**config.mk**
```make
export PLATFORM = asap7
export DESIGN_NAME = dmem_access_ctrl
export DESIGN_NICKNAME = d
export VERILOG_FILES = /design/src/rtl/dmem_access_ctrl.sv
export SDC_FILE = /design/constraint.sdc
export NUM_CORES = 1
export LEC_CHECK = 0
export ABC_AREA = 0
export ABC_CLOCK_PERIOD_IN_PS = 1690
export BUFFER_PORTS_ARGS = -buffer_cell BUFx2_ASAP7_75t_R
export CAP_MARGIN = 20
export CORE_UTILIZATION = 43
export CORNER = TC
export CTS_CLUSTER_DIAMETER = 5
export CTS_CLUSTER_SIZE = 30
export DETAILED_ROUTE_END_ITERATION = 8
export GPL_ROUTABILITY_DRIVEN = 0
export GPL_TIMING_DRIVEN = 0
export PLACE_DENSITY = 0.68
export SLEW_MARGIN = 20
export SYNTH_ARGS = -nofsm -noshare
export SYNTH_HDL_FRONTEND = slang
export SYNTH_SLANG_ARGS = --single-unit
export TNS_END_PERCENT = 5
```
**constraint.sdc**
```tcl
# times in ps, capacitances in fF
create_clock -name clk -period 1690 [get_ports clk]
set_input_delay 0 -clock clk [delete_from_list [all_inputs] [get_ports clk]]
set_output_delay 0 -clock clk [all_outputs]
set_load 1 [all_outputs]
```
**src/rtl/dmem_access_ctrl.sv**
```systemverilog
// dmem_access_ctrl: sequences one LW/LBU/SB/SW access at a time onto a
// handshaked data-memory port, stalling the execute stage until the access
// completes, then presents a load result, a misalignment error or a timeout.
module dmem_access_ctrl #(
    parameter  int TIMEOUT_CYCLES = 256,
    localparam int CNT_W          = $clog2(TIMEOUT_CYCLES + 1)
) (
    input  logic        clk,
    input  logic        rst,
    input  logic        op_valid,
    input  logic        op_lw,
    input  logic        op_lbu,
    input  logic        op_sb,
    input  logic        op_sw,
    input  logic [31:0] op_addr,
    input  logic [31:0] op_wdata,
    input  logic [4:0]  op_rd,
    output logic        stall,
    output logic        mem_req,
    output logic        mem_we,
    output logic [31:0] mem_addr,
    output logic [3:0]  mem_wstrb,
    output logic [31:0] mem_wdata,
    input  logic        mem_gnt,
    input  logic        mem_rvalid,
    input  logic [31:0] mem_rdata,
    output logic        wb_valid,
    output logic [4:0]  wb_rd,
    output logic [31:0] wb_data,
    output logic        misalign_err,
    output logic        timeout_err,
    output logic [31:0] err_addr
);

    typedef enum logic [1:0] {S_IDLE, S_REQ, S_WAIT, S_DONE} state_t;

    localparam logic [CNT_W-1:0] CNT_LAST = CNT_W'(TIMEOUT_CYCLES - 1);

    state_t           state;
    logic [CNT_W-1:0] cnt;
    logic             lat_load;
    logic             lat_lbu;
    logic [31:0]      lat_addr;
    logic [4:0]       lat_rd;

    logic             one_hot;
    logic             accept;
    logic             misalign;
    logic [7:0]       load_byte;

    // Decode the incoming op: accept only a single op bit, flag misaligned words
    always_comb begin
        one_hot  = 1'b0;
        case ({op_lw, op_lbu, op_sb, op_sw})
            4'b1000, 4'b0100, 4'b0010, 4'b0001: one_hot = 1'b1;
            default:                            one_hot = 1'b0;
        endcase
        accept   = ~rst & op_valid & one_hot & (state == S_IDLE);
        misalign = (op_lw | op_sw) & (op_addr[1:0] != 2'b00);
        stall    = ~rst & (accept | (state == S_REQ) | (state == S_WAIT));
    end

    // Select the addressed byte lane of the returned word for LBU
    always_comb begin
        load_byte = mem_rdata[7:0];
        case (lat_addr[1:0])
            2'd0: load_byte = mem_rdata[7:0];
            2'd1: load_byte = mem_rdata[15:8];
            2'd2: load_byte = mem_rdata[23:16];
            2'd3: load_byte = mem_rdata[31:24];
            default: load_byte = mem_rdata[7:0];
        endcase
    end

    // Access sequencer: state, timeout counter, latched op and registered outputs
    always_ff @(posedge clk or posedge rst) begin
        if (rst) begin
            state        <= S_IDLE;
            cnt          <= '0;
            lat_load     <= 1'b0;
            lat_lbu      <= 1'b0;
            lat_addr     <= '0;
            lat_rd       <= '0;
            mem_req      <= 1'b0;
            mem_we       <= 1'b0;
            mem_addr     <= '0;
            mem_wstrb    <= '0;
            mem_wdata    <= '0;
            wb_valid     <= 1'b0;
            wb_rd        <= '0;
            wb_data      <= '0;
            misalign_err <= 1'b0;
            timeout_err  <= 1'b0;
            err_addr     <= '0;
        end else begin
            wb_valid     <= 1'b0;
            misalign_err <= 1'b0;
            timeout_err  <= 1'b0;
            case (state)
                S_IDLE: begin
                    if (accept) begin
                        if (misalign) begin
                            state        <= S_DONE;
                            misalign_err <= 1'b1;
                            err_addr     <= op_addr;
                        end else begin
                            state     <= S_REQ;
                            cnt       <= '0;
                            lat_load  <= op_lw | op_lbu;
                            lat_lbu   <= op_lbu;
                            lat_addr  <= op_addr;
                            lat_rd    <= op_rd;
                            mem_req   <= 1'b1;
                            mem_we    <= op_sb | op_sw;
                            mem_addr  <= {op_addr[31:2], 2'b00};
                            if (op_sw) begin
                                mem_wstrb <= 4'b1111;
                                mem_wdata <= op_wdata;
                            end else if (op_sb) begin
                                mem_wstrb <= 4'b0001 << op_addr[1:0];
                                mem_wdata <= {4{op_wdata[7:0]}};
                            end else begin
                                mem_wstrb <= 4'b0000;
                                mem_wdata <= '0;
                            end
                        end
                    end
                end
                S_REQ: begin
                    if (mem_gnt) begin
                        mem_req <= 1'b0;
                        cnt     <= cnt + CNT_W'(1);
                        state   <= lat_load ? S_WAIT : S_DONE;
                    end else if (cnt >= CNT_LAST) begin
                        mem_req     <= 1'b0;
                        timeout_err <= 1'b1;
                        err_addr    <= lat_addr;
                        state       <= S_DONE;
                    end else begin
                        cnt <= cnt + CNT_W'(1);
                    end
                end
                S_WAIT: begin
                    if (mem_rvalid) begin
                        wb_valid <= 1'b1;
                        wb_rd    <= lat_rd;
                        wb_data  <= lat_lbu ? {24'b0, load_byte} : mem_rdata;
                        state    <= S_DONE;
                    end else if (cnt >= CNT_LAST) begin
                        timeout_err <= 1'b1;
                        err_addr    <= lat_addr;
                        state       <= S_DONE;
                    end else begin
                        cnt <= cnt + CNT_W'(1);
                    end
                end
                S_DONE: begin
                    state <= S_IDLE;
                end
                default: begin
                    state <= S_IDLE;
                end
            endcase
        end
    end

endmodule

```
**asap7_excerpts/config.mk**
```make
# Excerpt of asap7/config.mk
# The design's config.mk overrides what is set with ?=.
export DONT_USE_CELLS          = *x1p*_ASAP7* *xp*_ASAP7*
export DONT_USE_CELLS          += SDF* ICG*
export PLACE_DENSITY ?= 0.60
export MIN_ROUTING_LAYER       ?= M2
export MIN_CLK_ROUTING_LAYER   ?= M4
export MAX_ROUTING_LAYER       ?= M7
```
**asap7_excerpts/tech.lef**
```lef
# Excerpt of asap7/lef/asap7_tech_1x_201209.lef
LAYER M1
  TYPE ROUTING ;
  DIRECTION VERTICAL ;
  PITCH 0.036 ;
  WIDTH 0.018 ;
END M1
LAYER M2
  TYPE ROUTING ;
  DIRECTION HORIZONTAL ;
  WIDTH 0.018 ;
  PITCH 0.045 0.036 ;
END M2
LAYER M3
  TYPE ROUTING ;
  DIRECTION VERTICAL ;
  PITCH 0.036 ;
  WIDTH 0.018 ;
END M3
LAYER M4
  TYPE ROUTING ;
  DIRECTION HORIZONTAL ;
  PITCH 0.048 ;
  WIDTH 0.024 ;
END M4
LAYER M5
  TYPE ROUTING ;
  DIRECTION VERTICAL ;
  PITCH 0.048 ;
  WIDTH 0.024 ;
END M5
LAYER M6
  TYPE ROUTING ;
  DIRECTION HORIZONTAL ;
  PITCH 0.064 ;
  WIDTH 0.032 ;
END M6
LAYER M7
  TYPE ROUTING ;
  DIRECTION VERTICAL ;
  PITCH 0.064 ;
  WIDTH 0.032 ;
  TYPE ROUTING ;
  DIRECTION VERTICAL ;
END M7
# Excerpt of asap7/lef/asap7sc7p5t_28_R_1x_220121a.lef
SITE asap7sc7p5t
  CLASS CORE ;
  SIZE 0.054 BY 0.270 ;
END asap7sc7p5t
```
**asap7_excerpts/setRC.tcl**
```tcl
# Excerpt of asap7/setRC.tcl
# Resistance in kohm and capacitance in fF, per um of wire. Final timing uses extracted values instead.
set_layer_rc -layer M2 -resistance 4.62311E-02 -capacitance 1.84542E-01
set_layer_rc -layer M3 -resistance 3.63251E-02 -capacitance 1.53955E-01
set_layer_rc -layer M4 -resistance 2.03083E-02 -capacitance 1.89434E-01
set_layer_rc -layer M5 -resistance 1.93005E-02 -capacitance 1.71593E-01
set_layer_rc -layer M6 -resistance 1.18619E-02 -capacitance 1.76146E-01
set_layer_rc -layer M7 -resistance 1.25311E-02 -capacitance 1.47030E-01
set_wire_rc -signal -resistance 3.23151E-02 -capacitance 1.73323E-01
set_wire_rc -clock -resistance 5.13971E-02 -capacitance 1.44549E-01
```
**asap7_excerpts/cells.lib**
```liberty
/* An excerpt, not the whole library; the values are those that the flow read. Cells: for some kinds
   of gate, the type with the most total area after synthesis of run 1. It also covers part of the
   worst setup path after layout of run 1. Delay tables are given for some arcs of that path, cut to
   the rows and columns near its slews and loads. The other tables are samples, cut to their first
   index points. All files have the units and conditions of the first. Other cells, attributes and
   tables are omitted. */
/* asap7/lib/NLDM/asap7sc7p5t_AO_RVT_TT_nldm_211120.lib.gz */
library (asap7sc7p5t_AO_RVT_TT_nldm_211120) {
  delay_model : table_lookup;
  capacitive_load_unit (1,ff);
  leakage_power_unit : "1pW";
  time_unit : "1ps";
  voltage_unit : "1V";
  nom_temperature : 25;
  nom_voltage : 0.7;
  operating_conditions (PVT_0P7V_25C) {
    process : 1;
    temperature : 25;
    voltage : 0.7;
  }
  lu_table_template (delay_template_7x7_x1) {
    variable_1 : input_net_transition;
    variable_2 : total_output_net_capacitance;
  }
  cell (AO21x1_ASAP7_75t_R) {
    area : 0.08748;
    leakage_power () {
      value : 121.333;
    }
    pin (Y) {
      direction : output;
      function : "(A1 * A2) + (B)";
      max_capacitance : 46.08;
      timing () {
        related_pin : "A1";
        timing_sense : positive_unate;
        timing_type : combinational;
        cell_fall (delay_template_7x7_x1) {
          index_1 ("40, 80");
          index_2 ("0.72, 1.44");
          values ( \
            "29.9196, 33.0527", \
            "37.4254, 40.6912" \
          );
        }
      }
    }
    pin (A1) {
      direction : input;
      capacitance : 0.556025;
      rise_capacitance : 0.556025;
      fall_capacitance : 0.547479;
    }
    pin (A2) {
      direction : input;
      capacitance : 0.57002;
      rise_capacitance : 0.57002;
      fall_capacitance : 0.56961;
    }
    pin (B) {
      direction : input;
      capacitance : 0.570737;
      rise_capacitance : 0.56451;
      fall_capacitance : 0.570737;
    }
  }
}
/* asap7/lib/NLDM/asap7sc7p5t_INVBUF_RVT_TT_nldm_220122.lib.gz */
library (asap7sc7p5t_INVBUF_RVT_TT_nldm_211120) {
  lu_table_template (delay_template_7x7_x1) {
    variable_1 : input_net_transition;
    variable_2 : total_output_net_capacitance;
  }
  cell (BUFx2_ASAP7_75t_R) {
    area : 0.0729;
    pin (Y) {
      direction : output;
      function : "A";
      max_capacitance : 92.16;
      timing () {
        related_pin : "A";
        timing_sense : positive_unate;
        timing_type : combinational;
        cell_fall (delay_template_7x7_x1) {
          index_1 ("5, 10, 20, 40, 80");
          index_2 ("1.44, 2.88, 5.76, 11.52");
          values ( \
            "18.469, 21.5177, 26.7805, 36.4587", \
            "20.1543, 23.2247, 28.4881, 38.1668", \
            "23.8343, 26.8191, 32.0155, 41.7962", \
            "30.2713, 33.4216, 38.7057, 48.4234", \
            "39.1506, 42.5447, 48.1008, 57.9234" \
          );
        }
      }
    }
    pin (A) {
      direction : input;
      capacitance : 0.534279;
      rise_capacitance : 0.534279;
      fall_capacitance : 0.53423;
    }
  }
  cell (BUFx8_ASAP7_75t_R) {
    area : 0.17496;
    pin (Y) {
      direction : output;
      function : "A";
      max_capacitance : 368.64;
      timing () {
        related_pin : "A";
        timing_sense : positive_unate;
        timing_type : combinational;
        cell_fall (delay_template_7x7_x1) {
          index_1 ("40, 80, 160");
          index_2 ("5.76, 11.52");
          values ( \
            "37.6491, 41.2412", \
            "49.4012, 53.2078", \
            "65.5342, 69.7544" \
          );
        }
      }
    }
    pin (A) {
      direction : input;
      capacitance : 0.852045;
      rise_capacitance : 0.852045;
      fall_capacitance : 0.850973;
    }
  }
  cell (INVx1_ASAP7_75t_R) {
    area : 0.04374;
    leakage_power () {
      value : 51.1588;
    }
    pin (Y) {
      direction : output;
      function : "!A";
      max_capacitance : 46.08;
    }
    pin (A) {
      direction : input;
      capacitance : 0.619928;
      rise_capacitance : 0.619928;
      fall_capacitance : 0.619647;
    }
  }
}
/* asap7/lib/NLDM/asap7sc7p5t_OA_RVT_TT_nldm_211120.lib.gz */
library (asap7sc7p5t_OA_RVT_TT_nldm_211120) {
  cell (OA21x2_ASAP7_75t_R) {
    area : 0.10206;
    leakage_power () {
      value : 177.822;
    }
    pin (Y) {
      direction : output;
      function : "(A1 * B) + (A2 * B)";
      max_capacitance : 92.16;
    }
    pin (A1) {
      direction : input;
      capacitance : 0.554684;
      rise_capacitance : 0.547145;
      fall_capacitance : 0.554684;
    }
    pin (A2) {
      direction : input;
      capacitance : 0.584891;
      rise_capacitance : 0.583924;
      fall_capacitance : 0.584891;
    }
    pin (B) {
      direction : input;
      capacitance : 0.572654;
      rise_capacitance : 0.572654;
      fall_capacitance : 0.565111;
    }
  }
}
/* asap7/lib/NLDM/asap7sc7p5t_SEQ_RVT_TT_nldm_220123.lib */
library (asap7sc7p5t_SEQ_RVT_TT_nldm_220123) {
  lu_table_template (delay_template_7x7) {
    variable_1 : input_net_transition;
    variable_2 : total_output_net_capacitance;
  }
  power_lut_template (passive_power_template_7x1) {
    variable_1 : input_transition_time;
  }
  cell (DFFASRHQNx1_ASAP7_75t_R) {
    area : 0.37908;
    leakage_power () {
      value : 288.555;
    }
    pin (QN) {
      direction : output;
      function : "IQN";
      max_capacitance : 46.08;
      timing () {
        related_pin : "CLK";
        timing_sense : non_unate;
        timing_type : rising_edge;
        cell_fall (delay_template_7x7) {
          index_1 ("10, 20, 40");
          index_2 ("2.88, 5.76, 11.52");
          values ( \
            "68.9454, 82.3745, 103.994", \
            "72.3062, 85.7377, 107.359", \
            "77.9739, 91.4094, 113.046" \
          );
        }
      }
    }
    pin (CLK) {
      direction : input;
      capacitance : 0.462899;
      rise_capacitance : 0.462899;
      fall_capacitance : 0.461096;
      internal_power () {
        when : "(!D * !RESETN * !SETN * !QN)";
        rise_power (passive_power_template_7x1) {
          index_1 ("5, 10");
          values ( \
            "0.267014, 0.264108" \
          );
        }
      }
    }
    pin (D) {
      direction : input;
      capacitance : 0.561679;
      rise_capacitance : 0.561679;
      fall_capacitance : 0.558755;
    }
    pin (RESETN) {
      direction : input;
      capacitance : 0.73979;
      rise_capacitance : 0.73979;
      fall_capacitance : 0.737324;
    }
    pin (SETN) {
      direction : input;
      capacitance : 1.07945;
      rise_capacitance : 1.07724;
      fall_capacitance : 1.07945;
    }
    ff (IQN,IQNN) {
      clear : "!SETN";
      clocked_on : "CLK";
      next_state : "!D";
      preset : "!RESETN";
    }
  }
}
/* asap7/lib/NLDM/asap7sc7p5t_SIMPLE_RVT_TT_nldm_211120.lib.gz */
library (asap7sc7p5t_SIMPLE_RVT_TT_nldm_211120) {
  lu_table_template (delay_template_7x7_x1) {
    variable_1 : input_net_transition;
    variable_2 : total_output_net_capacitance;
  }
  cell (AND2x2_ASAP7_75t_R) {
    area : 0.08748;
    pin (Y) {
      direction : output;
      function : "(A * B)";
      max_capacitance : 92.16;
      timing () {
        related_pin : "B";
        timing_sense : positive_unate;
        timing_type : combinational;
        cell_fall (delay_template_7x7_x1) {
          index_1 ("5, 10, 20, 40");
          index_2 ("1.44, 2.88, 5.76, 11.52, 23.04");
          values ( \
            "19.0076, 22.1021, 27.4, 37.0981, 55.9564", \
            "20.6979, 23.8095, 29.1045, 38.8141, 57.6798", \
            "24.3725, 27.4639, 32.7735, 42.4365, 61.305", \
            "30.8326, 34.0313, 39.3245, 49.0644, 67.8802" \
          );
        }
      }
    }
    pin (A) {
      direction : input;
      capacitance : 0.483326;
      rise_capacitance : 0.483326;
      fall_capacitance : 0.470103;
    }
    pin (B) {
      direction : input;
      capacitance : 0.526322;
      rise_capacitance : 0.526025;
      fall_capacitance : 0.526322;
    }
  }
}
```
# Yosys cells after proc, flatten, opt, wreduce, memory -nomap -nowiden
# Index checks and enable logic that the tools add are counted.
dict set report classes {
  muxes 40
  n_addsub 1
  n_reduce_logical 11
  shifts 1
  n_eq_ne 16
  bitwise_logic 12
  order_cmp 1
}
# operator n
set ops {}
lappend ops {{32-bit two-way mux} 8}
lappend ops {{32-bit case mux with 3 select lines} 1}
lappend ops {{9-bit two-way mux} 5}
lappend ops {{8-bit case mux with 4 select lines} 1}
lappend ops {{9-bit case mux with 3 select lines} 1}
lappend ops {{1-bit two-way mux} 14}
lappend ops {{2-bit two-way mux} 5}
lappend ops {{2-bit inequality test, second input constant} 5}
lappend ops {{9-bit by 1-bit adder with 9-bit output, second input constant} 1}
lappend ops {{9-bit by 8-bit >= comparator with 1-bit output, second input constant} 1}
lappend ops {{2-bit == test, second input constant} 4}
lappend ops {{4-bit two-way mux} 2}
lappend ops {{2-bit case mux with 4 select lines} 1}
lappend ops {{4-bit AND reduction} 2}
lappend ops {{1-bit bitwise AND} 5}
lappend ops {{1-bit bitwise OR} 5}
lappend ops {{5-bit AND reduction} 1}
lappend ops {{2-bit by 1-bit == test with 1-bit output, second input constant} 2}
lappend ops {{4-bit by 1-bit == test with 1-bit output, second input constant} 1}
lappend ops {{4-bit by 2-bit == test with 1-bit output, second input constant} 1}
lappend ops {{4-bit by 3-bit == test with 1-bit output, second input constant} 1}
lappend ops {{4-bit == test, second input constant} 1}
lappend ops {{2-bit zero test} 2}
lappend ops {{1-bit case mux with 2 select lines} 2}
lappend ops {{8 further kinds} 10}
dict set report word_totals {
  output_inout_bits 143
  word_cells 99
  regBits 190
}

# Logic depth before layout (Yosys ltp)
# Gate-level depths: netlist of run 1.
dict set report depth {
  word_depth 8
  depth_mapped 8
}

# Worst setup path before layout of run 1
# OpenSTA, ideal clock, no wires.
dict set report synth_timing {
  kind {in2reg}
  startpoint {input rst}
  endpoint {register mem_wdata[13]}
  setup_slack_ps 935.6
  setup_ps 18.8
  n_path_buf 2
  arrival_ps 735.6
  path_stages 7
  cell_sequence {INVx1 > OA211x2 > OA31x2 > NAND2x2 > BUFx3 > BUFx3 > OA21x2}
}
dict set report synth_via {
  elab_chain_len 5
}
# element line
set synth_lines {}
lappend synth_lines {{from (decl)} 9} ;# input logic rst,
lappend synth_lines {{1-bit NOT} 58} ;# accept = ~rst & op_valid & one_hot & (state == S_IDLE);
lappend synth_lines {{1-bit bitwise AND (3 in series)} 58}
lappend synth_lines {{3-bit AND reduction (no source line)} n/a}
lappend synth_lines {{to (signal assigned)} 118} ;# mem_wdata <= op_wdata;
lappend synth_lines {{to (signal assigned)} 121} ;# mem_wdata <= {4{op_wdata[7:0]}};
lappend synth_lines {{to (decl)} 23} ;# output logic [31:0] mem_wdata,
# Every way passes these cells.
# A chain may end at the register's enable or synchronous reset.

# Final worst setup path of run 1
dict set report layout_timing {
  startpoint {register state[1]}
  endpoint {output stall}
}
dict set report layout_via {
  elab_chain_len 5
  word_cells_on_any_way 7
}
# element line
set layout_lines {}
lappend layout_lines {{from (decl)} 39} ;# state_t state;
lappend layout_lines {{from (signal assigned)} 133} ;# state <= lat_load ? S_WAIT : S_DONE;
lappend layout_lines {{2-bit zero test} 58}
lappend layout_lines {{1-bit bitwise AND} 58}
lappend layout_lines {{1-bit bitwise OR} 60} ;# stall = ~rst & (accept | (state == S_REQ) | (state == S_WAIT));
lappend layout_lines {{1-bit bitwise OR *} 60}
lappend layout_lines {{1-bit bitwise AND *} 60}
lappend layout_lines {{to (decl)} 18} ;# output logic stall,
# Mark *: on every way between the ends. The rest lies on a longest branch, timed or not.

# Use of the excerpt's cells after synthesis of run 1
# lib_cell n area_um2
set synth_cells_by_type {}
lappend synth_cells_by_type {DFFASRHQNx1 160 60.653}
lappend synth_cells_by_type {AO21x1 158 13.822}
lappend synth_cells_by_type {OA21x2 72 7.348}
lappend synth_cells_by_type {INVx1 161 7.042}
lappend synth_cells_by_type {BUFx2 65 4.738}
lappend synth_cells_by_type {AND2x2 17 1.487}
lappend synth_cells_by_type {BUFx8 5 0.875}
lappend synth_cells_by_type {{types not in the excerpt (32)} 283 30.370}
lappend synth_cells_by_type {{all cells} 921 126.336}

# Cell delays on the worst setup path of the routed design of run 1
# Extracted parasitics: loads include the wires, and delays are computed at the effective capacitance, not at the whole load.
dict set report layout_launch {
  kind {reg2out}
  launch_clk_at_ps 84.3
}
# lib_cell pins edge_in_out wire_delay_in_ps input_transition_ps output_load_fF arc_delay_ps t_out_ps
set layout_arcs {}
lappend layout_arcs {DFFASRHQNx1 {CLK -> QN} {rise -> fall} 0.0 16.3 3.39 73.4 157.6}
lappend layout_arcs {BUFx8 {A -> Y} {fall -> fall} 0.2 42.3 7.65 39.1 196.9}
lappend layout_arcs {AND2x2 {B -> Y} {fall -> fall} 1.4 16.5 6.34 31.9 230.2}
lappend layout_arcs {BUFx2 {A -> Y} {fall -> fall} 1.2 27.8 9.57 39.9 271.3}
lappend layout_arcs {AO21x1 {A1 -> Y} {fall -> fall} 1.6 40.0 1.21 32.0 305.0}
lappend layout_arcs {AND2x2 {B -> Y} {fall -> fall} 0.2 13.8 0.59 20.3 325.4}
lappend layout_arcs {BUFx2 {A -> Y} {fall -> fall} 0.0 8.8 1.19 19.2 344.6}
dict set report layout_capture {
  arrival_ps 344.7
  t_required_ps 1690.0
  setup_slack_ps 1345.3
}

==> metrics.log, run 1 <==
INFO  metric status = finished, final reports clean
INFO  metric synthesized_area_fraction_occupied_by_adder_cells = 0%
INFO  metric yosys.area_share.xor_xnor = 0.265%
INFO  metric cell_count_of_the_worst_hold_path = 5
INFO  metric worstSetupEndpointType = primary output
INFO  metric cts.sinks = 160
INFO  metric io_buffer_count = 249
INFO  metric timing_worst_setup_path_type = reg -> out
INFO  metric num_rows = 63
INFO  metric fp.dieH = 19.1 um
INFO  metric vias_per_cell = 6.42
INFO  metric internal-power = 443 uW
INFO  metric switching_share = 38.1%
INFO  metric fraction_of_final_layout_cells_sized_beyond_drive_strength_1 = 52.6%
INFO  metric chipWidth = 19.1 um
INFO  metric setup.worst_path.start_class = flop
INFO  metric power_leakage = 0.149 uW
INFO  metric worst-r2r-cell-count = 8
INFO  metric worst_path_largest_cell_delay = 73 ps
INFO  metric post_synth_main_area_contributors = DFFASRHQNx1_ASAP7_75t_R 48%, AO21x1_ASAP7_75t_R 11%, OA21x2_ASAP7_75t_R 5.8%
INFO  metric synth.yosys.seq_area_share = 48.0%
INFO  metric max_slew_margin = 59.8%
INFO  metric final_min_period_over_clock_period = 20.4%
INFO  metric layout_common_cells = 710 x BUFx2_ASAP7_75t_R, 160 x INVx1_ASAP7_75t_R, 160 x DFFASRHQNx1_ASAP7_75t_R, 160 x TIEHIx1_ASAP7_75t_R, 158 x AO21x1_ASAP7_75t_R
INFO  metric syn_inst = 921
INFO  metric total_length_of_routed_wires = 3790 um
INFO  metric netSwitchingPower = 273 uW
INFO  metric path_cells = BUFx8 > AND2x2 > BUFx2 > AO21x1 > AND2x2 > BUFx2
INFO  metric worst-path-stages = 6
INFO  metric gr_m3_demand_resource = 25.3%
INFO  metric worstPathMaxFanout = 10
INFO  metric grtUsagem2 = 24.9%
INFO  metric clock_slew_at_the_register_clock_pins_of_the_worst_setup_and_hold_paths = 18 ps
INFO  metric routedWlPerCell = 2.01 um
INFO  metric number_of_buffers_and_inverters_on_the_critical_path = 3
INFO  metric post_drt_antenna_nets = 0
INFO  metric gr-max-usage-layer = M3
INFO  metric flops_latches_synth = 160
INFO  metric worst_r2r_startpoint = state[0]
INFO  metric synth-warning-count = 1
INFO  metric cap_violations = 0
INFO  metric rrSetupSlack = 1369 ps
INFO  metric timing.critical_path.max_delay_family = buffers and inverters
INFO  metric final_hold_viol_count = 0
INFO  metric worstHoldEndpoint = wb_data[6]
INFO  metric synth_compound_gate_area_share = 26.6%
INFO  metric dr_total_vias = 12,100
INFO  metric synth_top_cell_by_area = DFFASRHQNx1_ASAP7_75t_R
INFO  metric max-clock-path-buffers = 2
INFO  metric vdd_drop_max = 0.00183 V
INFO  metric ys_types = 39
INFO  metric p_seq_share = 28.1%
INFO  metric global_route_wire_length_before_repair = 5570 um
INFO  metric grt_max_degree = 49
INFO  metric crit_slowest_cell = DFFASRHQNx1_ASAP7_75t_R
INFO  metric tritoncts = built
INFO  metric final-setup-viol-count = 0
INFO  metric kind_of_path_behind_the_tightest_hold_check = in -> reg
INFO  metric globalRoute.totalOverflow = 0
INFO  metric timing.fmax = 2900 MHz
INFO  metric grtUsageTotal = 11.9%
INFO  metric detailedPlacementHpwl = 2460 um
INFO  metric first_pass_iters = 4
INFO  metric detail_route.iter0.violations = 240
INFO  metric initial_core_util = 43.5%
INFO  metric synth_simple_gate_area_share = 12.6%
INFO  metric grt_pass1_vias = 11,100
INFO  metric antenna_cells_inserted = 0
INFO  metric cp_data_required_time = 1690 ps
INFO  metric worst_pin_slew = 129 ps
INFO  metric num_io_pins = 253
INFO  metric synth.avg_cell_area = 0.137 sq um
INFO  metric area_added_between_synthesis_and_finish = 51.3%
INFO  metric floorplan.die_area = 366 sq um
INFO  metric syn_area = 126 sq um
INFO  metric drc_errors = 0
INFO  metric clockPowerShare = 14.1%
INFO  metric finClkSkew = 5.11 ps
INFO  metric clockRootBuffer = BUFx4_ASAP7_75t_R
INFO  metric synth_comb_area_leader = compound AO/OA/AOI/OAI gates
INFO  metric rsz0062_at_grt = false
INFO  metric timing.hold.ws = 3.31 ps
INFO  metric data_arrival_time_of_the_worst_path = 345 ps
INFO  metric htree_levels = 4
INFO  metric timing.final.max_slew_violations = 0
INFO  metric hold_path.startpoint = mem_rdata[22]
INFO  metric power_frac_comb = 57.8%
INFO  metric cts-buffers-inserted = 17
INFO  metric finalWorstPathRequiredPeriod = 345 ps
INFO  metric fillerInstances = 1,448
INFO  metric power-per-cell-area = 3750 mW/mm^2
INFO  metric fin_setup_tns = 0 ps
INFO  metric core_region_area = 290 sq um
INFO  metric worst_r2r_endpoint = err_addr[30]
INFO  metric clk-insertion-delay-late = 85 ps
INFO  metric number_of_nets_in_the_layout = 1,857
INFO  metric groute.layer.m4.usage = 4.63%
INFO  metric most_common_library_cell_in_the_layout_ignoring_fill_and_taps = BUFx2_ASAP7_75t_R
INFO  metric netlist.area_leader.share = 48.0%
## synth_stat cells
library cell             instances
INVx1_ASAP7_75t_R              161
DFFASRHQNx1_ASAP7_75t_R        160
AO21x1_ASAP7_75t_R             158
OA21x2_ASAP7_75t_R              72
BUFx2_ASAP7_75t_R               65
AND3x1_ASAP7_75t_R              44
OAI21x1_ASAP7_75t_R             40
NOR2x1_ASAP7_75t_R              36
OR4x1_ASAP7_75t_R               33
BUFx3_ASAP7_75t_R               18
AND2x2_ASAP7_75t_R              17
OA211x2_ASAP7_75t_R             16
OA22x2_ASAP7_75t_R              12
AOI21x1_ASAP7_75t_R             11
OR2x2_ASAP7_75t_R               11
OR3x1_ASAP7_75t_R               10
AO22x2_ASAP7_75t_R               8
BUFx6f_ASAP7_75t_R               8
NAND2x1_ASAP7_75t_R              7
BUFx8_ASAP7_75t_R                5
AND4x1_ASAP7_75t_R               4
AO221x1_ASAP7_75t_R              4
OR4x2_ASAP7_75t_R                3
NOR3x1_ASAP7_75t_R               2
OA31x2_ASAP7_75t_R               2
AO211x2_ASAP7_75t_R              1
AO221x2_ASAP7_75t_R              1
AO31x2_ASAP7_75t_R               1
AO32x1_ASAP7_75t_R               1
BUFx4_ASAP7_75t_R                1
INVx2_ASAP7_75t_R                1
INVx5_ASAP7_75t_R                1
NAND2x2_ASAP7_75t_R              1
NOR3x2_ASAP7_75t_R               1
OR5x1_ASAP7_75t_R                1
TIEHIx1_ASAP7_75t_R              1
TIELOx1_ASAP7_75t_R              1
XNOR2x1_ASAP7_75t_R              1
XOR2x2_ASAP7_75t_R               1
## through the flow
stage                     total power, uW  utilization (%)  worst slack, ps  cells  instance area [sq um]
after floorplan                       484                -              936   1081                    133
after global placement                573             53.5              735   1456                    155
after detailed placement              577             53.9             1365   1459                    157
after CTS                             709             63.5             1343   1791                    184
after global routing                  741             65.8             1332   1886                    191
final                                 716             65.8             1345   1886                    191
## worst reg2reg max path, delay by kind of cell, from the launching register on
kind,cells,stage delay (ps)
AOI/OAI and AO/OA,2,31
xor gates and xnor gates,1,51
buffers and inverters,3,99
DFF,1,58
and+or+nand+nor,2,61
## logic make-up after synthesis
kind of cell | after synthesis
buffers and inverters | 260
flip-flops | 160
AND/OR/NAND/NOR | 170
other | 2
AO/OA/AOI/OAI | 327
XOR/XNOR | 2
## sequential cells by signal, summed over array words and instances (netlist names)
register,flops
err_addr,32
lat_addr,32
mem_wdata,32
wb_data,32
cnt,9
lat_rd,5
wb_rd,5
mem_wstrb,4
state,2
lat_lbu,1
lat_load,1
mem_req,1
mem_we,1
misalign_err,1
timeout_err,1
wb_valid,1
## routing by layer
metal | routed length (um) | share of wire [%]
M2 | 1230 | 33
M3 | 1950 | 51
M4 | 460 | 12
M5 | 147 | 3.9
M6 | 0 | 0
M7 | 0 | 0
## layout make-up
class                           count  area (sq um)  area share [%]
Clock inverter                     11          1.76           0.923
Tie cell                          162          7.09            3.71
Timing Repair Buffer              647          48.3            25.3
Sequential cell                   160          60.7            31.7
Clock buffer                       21          4.02            2.11
Tap cell                          126          3.67            1.92
Buffer                             97          8.46            4.43
Multi-Input combinational cell    499          49.9            26.1
Inverter                          163          7.25            3.79
## worst max path at each step
stage	from	end	slack, ps
floorplan	rst	mem_wdata[13]	936
global placement	rst	mem_wdata[14]	735
detailed placement	rst	mem_wdata[14]	1365
CTS	state[1]	stall	1343
global route	state[1]	stall	1332
finish	state[1]	stall	1345
## power by group through the flow
stage	clock, uW	sequential (uW)	combinational, uW
5_1_grt	105	204	432
6_report	101	201	414
2_1_floorplan	0	201	283
3_5_place_dp	0	204	373
4_1_cts	102	201	405
3_3_place_gp	0	204	369
## timing repair
item | in CTS | in global routing
setup endpoints to repair | 0 | 0
hold buffers | 300 | 95
setup buffers | 0 | 0
endpoints found under the hold margin | 261 | 89
resized for setup | 0 | 0
(Power assumes the default switching activity.)
==> run 2: changes to the inputs <==
--- a/config.mk
+++ b/config.mk
@@ -5,8 +5,8 @@
 export SDC_FILE = /design/constraint.sdc
 export NUM_CORES = 1
 export LEC_CHECK = 0
-export ABC_AREA = 0
-export ABC_CLOCK_PERIOD_IN_PS = 1690
+export ABC_AREA = 1
+export ABC_CLOCK_PERIOD_IN_PS = 290
 export BUFFER_PORTS_ARGS = -buffer_cell BUFx2_ASAP7_75t_R
 export CAP_MARGIN = 20
 export CORE_UTILIZATION = 43
@@ -16,7 +16,7 @@
 export DETAILED_ROUTE_END_ITERATION = 8
 export GPL_ROUTABILITY_DRIVEN = 0
 export GPL_TIMING_DRIVEN = 0
-export PLACE_DENSITY = 0.68
+export PLACE_DENSITY = 0.7
 export SLEW_MARGIN = 20
 export SYNTH_ARGS = -nofsm -noshare
 export SYNTH_HDL_FRONTEND = slang
==> constraint.sdc (replaced) <==
# times in ps, capacitances in fF
create_clock -name clk -period 290 [get_ports clk]
set_input_delay 0 -clock clk [delete_from_list [all_inputs] [get_ports clk]]
set_output_delay 0 -clock clk [all_outputs]
set_load 1 [all_outputs]
==> run 2 against run 1 <==
  * The run now ends with negative setup slack unresolved
  * Clock power rose to 5.5 times the previous value
  * Global-route usage fell by 0.10 points
  * Combinational power increased to 6.2 times the previous value
==> metrics.log, run 2 <==
INFO  metric worstPathMaxFanout = 2
INFO  metric final_hold_viol_count = 0
INFO  metric worstSetupEndpointType = primary output
INFO  metric drc_errors = 0
INFO  metric synth-warning-count = 1
INFO  metric final_design_area_no_fill = 211 sq um
INFO  metric htree_levels = 4
INFO  metric crit_slowest_cell = DFFASRHQNx1_ASAP7_75t_R
INFO  metric vdd_drop_max = 0.00667 V
INFO  metric failed_checks = negative setup slack
INFO  metric detailedPlacementHpwl = 2490 um
INFO  metric max_slew_margin = 65.8%
INFO  metric vias_per_cell = 6.19
INFO  metric worst-r2r-cell-count = 10
INFO  metric area_added_between_synthesis_and_finish = 53.2%
INFO  metric cts-buffers-inserted = 17
INFO  metric post-synth-top-count-cell = INVx1_ASAP7_75t_R
INFO  metric cp_data_required_time = 290 ps
INFO  metric globalRoute.totalOverflow = 0
INFO  metric synth.yosys.seq_area_share = 44.0%
INFO  metric finalWorstPathRequiredPeriod = 310 ps
INFO  metric antenna_cells_inserted = 0
INFO  metric netlist.area_leader.share = 44.0%
INFO  metric core_region_area = 319 sq um
INFO  metric most_common_library_cell_in_the_layout_ignoring_fill_and_taps = BUFx2_ASAP7_75t_R
INFO  metric layout_common_cells = 710 x BUFx2_ASAP7_75t_R, 225 x INVx1_ASAP7_75t_R, 160 x DFFASRHQNx1_ASAP7_75t_R, 160 x TIEHIx1_ASAP7_75t_R, 156 x AO21x1_ASAP7_75t_R
INFO  metric cts.sinks = 160
INFO  metric syn_inst = 1,049
INFO  metric post_drt_antenna_nets = 0
INFO  metric setup_slack_at_placement = -76.1 ps
INFO  metric routedWlPerCell = 1.93 um
INFO  metric dr_total_vias = 12,900
INFO  metric fp.dieH = 19.9 um
INFO  metric syn_area = 138 sq um
INFO  metric final-setup-viol-count = 94
INFO  metric total_length_of_routed_wires = 4010 um
INFO  metric synthArstFlopShare = 100%
INFO  metric crit_start = state[1]
INFO  metric timing.final.max_slew_violations = 0
INFO  metric postLayoutCoreUtil = 66.3%
INFO  metric wl_m2 = 1300 um
INFO  metric rrSetupSlack = -14 ps
INFO  metric setup.worst_path.start_class = flop
INFO  metric post_synth_top_cells = 228 x INVx1_ASAP7_75t_R, 160 x DFFASRHQNx1_ASAP7_75t_R, 156 x AO21x1_ASAP7_75t_R, 97 x NOR2x1_ASAP7_75t_R, 71 x BUFx2_ASAP7_75t_R
INFO  metric global_route_wire_length_before_repair = 5890 um
INFO  metric timing.hold.ws = 2.69 ps
INFO  metric status = finished with violations
INFO  metric io_buffer_count = 250
INFO  metric grt_max_degree = 161
INFO  metric tritoncts = built
INFO  metric chipWidth = 19.9 um
INFO  metric synth_ff_type = DFFASRHQNx1_ASAP7_75t_R
INFO  metric floorplan.die_area = 396 sq um
INFO  metric num_io_pins = 253
INFO  metric flops_latches_synth = 160
INFO  metric clockRootBuffer = BUFx4_ASAP7_75t_R
INFO  metric synth_top_cell_by_area = DFFASRHQNx1_ASAP7_75t_R
INFO  metric setup_ws = -19.8 ps
INFO  metric postPlaceCellArea = 167 sq um
INFO  metric grtUsageTotal = 11.8%
INFO  metric timing_worst_setup_path_type = reg -> out
INFO  metric fillerInstances = 1,498
INFO  metric data_arrival_time_of_the_worst_path = 310 ps
INFO  metric number_of_buffers_and_inverters_on_the_critical_path = 5
INFO  metric kind_of_path_behind_the_tightest_hold_check = in -> reg
INFO  metric fin_setup_tns = -927 ps
INFO  metric num_rows = 66
INFO  metric post_synth_main_area_contributors = DFFASRHQNx1_ASAP7_75t_R 44%, AO21x1_ASAP7_75t_R 9.9%, INVx1_ASAP7_75t_R 7.2%
INFO  metric worst_r2r_startpoint = state[1]
INFO  metric clock_slew_at_the_register_clock_pins_of_the_worst_setup_and_hold_paths = 17 ps
INFO  metric synth.avg_cell_area = 0.131 sq um
INFO  metric power_leakage = 0.172 uW
INFO  metric power-per-cell-area = 20,300 mW/mm^2
INFO  metric initial_core_util = 43.3%
INFO  metric worst_path_largest_cell_delay = 67 ps
INFO  metric rsz0062_at_grt = true
INFO  metric ys_types = 33
INFO  metric finClkSkew = 5.42 ps
INFO  metric worst_pin_slew = 109 ps
INFO  metric first_pass_iters = 4
INFO  metric worst-path-stages = 9
INFO  metric detail_route.iter0.violations = 221
INFO  metric wl_m3 = 2070 um
INFO  metric worst_r2r_endpoint = err_addr[21]
INFO  metric timing.fmax = 3230 MHz
INFO  metric clk-insertion-delay-late = 86 ps
INFO  metric critical_path.endpoint = stall
INFO  metric fraction_of_final_layout_cells_sized_beyond_drive_strength_1 = 50.1%
INFO  metric timing.critical_path.max_delay_family = buffers and inverters
INFO  metric cap_violations = 0
INFO  metric routed-wl-m4 = 445 um
INFO  metric number_of_nets_in_the_layout = 2,042
INFO  metric final_min_period_over_clock_period = 107%
INFO  metric path_cells = BUFx3 > INVx4 > NOR2x2 > NOR2x2 > BUFx6f > INVx4 > AO21x1 > AND2x2 > BUFx3
INFO  metric max-clock-path-buffers = 2
INFO  metric grt_pass1_vias = 11,900
-- run 2: repair_timing --
| item | CTS | global route |
|---|---|---|
| hold endpoints to repair | 315 | 64 |
| hold buffers | 334 | 76 |
| endpoints found under the setup margin | 148 | 115 |
| pin swaps | 21 | 16 |
| gates cloned | 5 | 4 |
| setup buffers | 34 | 0 |
-- run 2: tightest hold or removal path, stage by stage --
cell	delay, ps
BUFx2_ASAP7_75t_R	15
BUFx2_ASAP7_75t_R	17
BUFx2_ASAP7_75t_R	17
INVx1_ASAP7_75t_R	10
BUFx2_ASAP7_75t_R	19
NOR2x1_ASAP7_75t_R	9
AO21x1_ASAP7_75t_R	17
-- run 2: cell type report --
| class | instances | area, sq um | area share [%] |
|---|---|---|---|
| Timing Repair Buffer | 705 | 54.5 | 25.8 |
| Inverter | 236 | 10.9 | 5.17 |
| Sequential cell | 160 | 60.7 | 28.7 |
| Clock inverter | 11 | 1.01 | 0.476 |
| Tie cell | 162 | 7.09 | 3.35 |
| Clock buffer | 21 | 3.79 | 1.79 |
| Buffer | 90 | 10.2 | 4.84 |
| Tap cell | 132 | 3.85 | 1.82 |
| Multi-Input combinational cell | 560 | 59.3 | 28.1 |
-- run 2: how the worst min path moves through the flow --
stage                           start           end  slack [ps]  depth (start not counted)
after CTS                    op_rd[4]     lat_rd[4]         -32                          4
after floorplan           op_wdata[0]  mem_wdata[0]           3                          2
final                      op_addr[5]   lat_addr[5]           3                          7
after global routing       op_addr[0]  mem_wstrb[3]         0.4                          6
after global placement    op_wdata[6]  mem_wdata[6]          23                          3
after detailed placement  op_wdata[6]  mem_wdata[6]          24                          3
-- run 2: per-stage QoR --
| step | instances | total power [uW] |
|---|---|---|
| 6_report | 2077 | 4290 |
| 5_1_grt | 2077 | 4430 |
| 4_1_cts | 1995 | 4250 |
| 3_5_place_dp | 1591 | 3390 |
| 3_3_place_gp | 1591 | 3370 |
| 2_1_floorplan | 1209 | 2860 |
-- run 2: power breakdown --
group / internal, uW / switching [uW] / total (uW) / leakage [uW]
clock: 285 / 272 / 557 / 0.00674
combinational: 1310 / 1240 / 2560 / 0.139
sequential: 1030 / 143 / 1180 / 0.0269
total: 2630 / 1660 / 4290 / 0.172
-- run 2: logic make-up after synthesis --
family          after synthesis  share of synthesized area, %
xor+xnor                      7                         0.835
other cells                   2                        0.0635
simple gates                295                          23.2
compound gates              258                          18.5
buf+inv                     327                          13.4
flops                       160                          44.0
-- run 2: routing by layer --
metal | global-route usage (%) | up-vias | part of all wire [%]
M4 | 2.95 | 207 | 11
M6 | 0 | 0 | 0
M3 | 25.3 | 945 | 52
M2 | 25.6 | 6872 | 32
M5 | 3.36 | 0 | 4.7
M7 | 0 | - | 0
M1 | - | 4843 | -
==> run 3: changes to the inputs <==
--- a/config.mk
+++ b/config.mk
@@ -11,11 +11,11 @@
 export CAP_MARGIN = 20
 export CORE_UTILIZATION = 43
 export CORNER = TC
+export CTS_BUF_LIST = BUFx16f_ASAP7_75t_R
 export CTS_CLUSTER_DIAMETER = 5
 export CTS_CLUSTER_SIZE = 30
 export DETAILED_ROUTE_END_ITERATION = 8
-export GPL_ROUTABILITY_DRIVEN = 0
-export GPL_TIMING_DRIVEN = 0
+export GPL_ROUTABILITY_DRIVEN = 1
 export PLACE_DENSITY = 0.7
 export SLEW_MARGIN = 20
 export SYNTH_ARGS = -nofsm -noshare
==> run 3 against run 2 <==
  * The flow still finishes with violations (negative setup slack)
  * Final area shrank 12%
  * First-iteration DRC count grew 45%
  * Maximum frequency grew 3.2%
  * Die area is the same
  * Routed wire length shrank 16%
  * Worst hold slack gained 3.4 ps
  * Clock power grew 26%
  * Combinational power shrank 14%
  * Critical path type is now reg -> reg
  * Highest routed layer unchanged
==> metrics.log, run 3 (same netlist as run 2, synthesis figures left out) <==
INFO  metric post_drt_antenna_nets = 0
INFO  metric final-setup-viol-count = 43
INFO  metric setup_ws = -10.2 ps
INFO  metric grtUsageTotal = 10.5%
INFO  metric initial_core_util = 43.3%
INFO  metric max_slew_margin = 33.4%
INFO  metric netSwitchingPower = 1560 uW
INFO  metric power-per-cell-area = 21,900 mW/mm^2
INFO  metric grt_pass1_vias = 11,000
INFO  metric postLayoutCoreUtil = 58.4%
INFO  metric num_rows = 66
INFO  metric switching_share = 38.3%
INFO  metric timing.final.max_slew_violations = 0
INFO  metric most_common_library_cell_in_the_layout_ignoring_fill_and_taps = BUFx2_ASAP7_75t_R
INFO  metric detailedPlacementHpwl = 2310 um
INFO  metric routedWlPerCell = 1.88 um
INFO  metric p_seq_share = 28.9%
INFO  metric timing.critical_path.max_delay_family = buffers and inverters
INFO  metric data_arrival_time_of_the_worst_path = 340 ps
INFO  metric tritoncts = built
INFO  metric cts.sinks = 160
INFO  metric layout_common_cells = 460 x BUFx2_ASAP7_75t_R, 229 x INVx1_ASAP7_75t_R, 160 x DFFASRHQNx1_ASAP7_75t_R, 160 x TIEHIx1_ASAP7_75t_R, 156 x AO21x1_ASAP7_75t_R
INFO  metric htree_levels = 4
INFO  metric detail_route.iter0.violations = 321
INFO  metric final_min_period_over_clock_period = 104%
INFO  metric global_route_wire_length_before_repair = 5290 um
INFO  metric chipWidth = 19.9 um
INFO  metric grt_max_degree = 89
INFO  metric most_frequent_cp_cell = NOR2x2_ASAP7_75t_R
INFO  metric core_region_area = 319 sq um
INFO  metric clock_slew_at_the_register_clock_pins_of_the_worst_setup_and_hold_paths = 13 ps
INFO  metric floorplan.die_area = 396 sq um
INFO  metric worstSetupEndpointType = flop
INFO  metric final_hold_viol_count = 0
INFO  metric timing.hold.ws = 6.14 ps
INFO  metric grtUsagem2 = 22.7%
INFO  metric dr_total_vias = 11,300
INFO  metric cts-buffers-inserted = 17
INFO  metric status = finished with violations
INFO  metric gr_m3_demand_resource = 22.3%
INFO  metric num_io_pins = 253
INFO  metric worst_pin_slew = 213 ps
INFO  metric place_congestion = 0.568
INFO  metric clk-insertion-delay-late = 61 ps
INFO  metric io_buffer_count = 250
INFO  metric path_cells = BUFx3 > INVx3 > NOR2x2 > NOR2x2 > BUFx6f > BUFx3 > NOR2x1 > AO21x1 > AND3x4 > NOR2x2
INFO  metric fin_setup_tns = -321 ps
INFO  metric drc_errors = 0
INFO  metric kind_of_path_behind_the_tightest_hold_check = in -> reg
INFO  metric internal-power = 2510 uW
INFO  metric fraction_of_final_layout_cells_sized_beyond_drive_strength_1 = 40.5%
INFO  metric setup.worst_path.start_class = flop
INFO  metric vias_per_cell = 6.33
INFO  metric timing.fmax = 3330 MHz
INFO  metric clockRootBuffer = BUFx16f_ASAP7_75t_R
INFO  metric cap_violations = 0
INFO  metric area_added_between_synthesis_and_finish = 34.9%
INFO  metric finalWorstPathRequiredPeriod = 300 ps
INFO  metric globalRoute.totalOverflow = 0
INFO  metric number_of_nets_in_the_layout = 1,748
INFO  metric vdd_drop_max = 0.00769 V
INFO  metric groute.layer.m4.usage = 2.88%
INFO  metric clockPowerShare = 17.2%
INFO  metric total_length_of_routed_wires = 3350 um
INFO  metric power_leakage = 0.139 uW
INFO  metric first_pass_iters = 4
INFO  metric crit_slowest_cell = DFFASRHQNx1_ASAP7_75t_R
INFO  metric gr-max-usage-layer = M2
INFO  metric timing_worst_setup_path_type = reg -> reg
INFO  metric number_of_buffers_and_inverters_on_the_critical_path = 4
INFO  metric rsz0062_at_grt = true
INFO  metric post-layout-total-power = 4070 uW
INFO  metric finClkSkew = 6.79 ps
INFO  metric max-clock-path-buffers = 2
INFO  metric cp_data_required_time = 330 ps
INFO  metric worstPathMaxFanout = 14
INFO  metric fp.dieH = 19.9 um
INFO  metric failed_checks = negative setup slack
INFO  metric antenna_cells_inserted = 0
INFO  metric worst_path_largest_cell_delay = 69 ps
INFO  metric power_frac_comb = 53.9%
==> run 3: worst reg2reg max path, delay by kind of cell (launching register included) <==
kind	cells	stage delay, ps
simple gates	5	92
buf+inv	4	93
flops	1	69
compound gates	1	26
==> run 3: power groups by stage <==
stage / sequential, uW / clock, uW / combinational [uW]
after CTS: 1180 / 708 / 2200
final: 1180 / 700 / 2200
after floorplan: 1170 / 0 / 1690
after global placement: 1190 / 0 / 2060
after detailed placement: 1190 / 0 / 2080
after global routing: 1190 / 729 / 2300
==> run 3: path summary, 6_finish.rpt <==
| path | from | to | slack, ps | cells after the start |
|---|---|---|---|---|
| min in group asynchronous | rst | lat_rd[2] | 12 | 5 |
| worst max-delay path | state[1] | err_addr[5] | -10 | 10 |
| max in group asynchronous | rst | err_addr[11] | 154 | 6 |
| worst max register to register | state[1] | err_addr[5] | -10 | 10 |
| worst min register to register | mem_wstrb[0] | mem_wstrb[0] | 57 | 1 |
| worst min-delay path | mem_gnt | cnt[8] | 6 | 5 |
==> run 3: final cells by class <==
cell class                      count  area (sq um)
Fill cell                        1624           132
Sequential cell                   160          60.7
Multi-Input combinational cell    560          58.9
Timing Repair Buffer              501          38.3
Inverter                          236          10.9
Tie cell                          162          7.09
Clock buffer                       17          5.45
Tap cell                          132          3.85
Clock inverter                     13         0.933
==> run 3: what timing repair did <==
| action | CTS | global route |
|---|---|---|
| hold endpoints to repair | 180 | 3 |
| resized for setup | 15 | 1 |
| setup endpoints to repair | 44 | 61 |
| hold buffers | 210 | 1 |
| cloned | 1 | 0 |
| pin swaps | 1 | 1 |
| setup buffers | 5 | 0 |
==> run 3: stage by stage <==
step | area, sq um | cells | setup slack, ps
3_5_place_dp | 163 | 1534 | -20.4
2_1_floorplan | 145 | 1209 | 0.0540
3_3_place_gp | 163 | 1534 | -14.0
5_1_grt | 186 | 1781 | -21.3
6_report | 186 | 1781 | -10.2
4_1_cts | 186 | 1780 | -10.0
==> run 3: per-layer routing <==
layer  routed length, um  up-vias
M1                     -     4253
M2                  1150     6059
M3                  1700      774
M4                   346      189
M5                   159        0
M6                     0        0
M7                     0        -
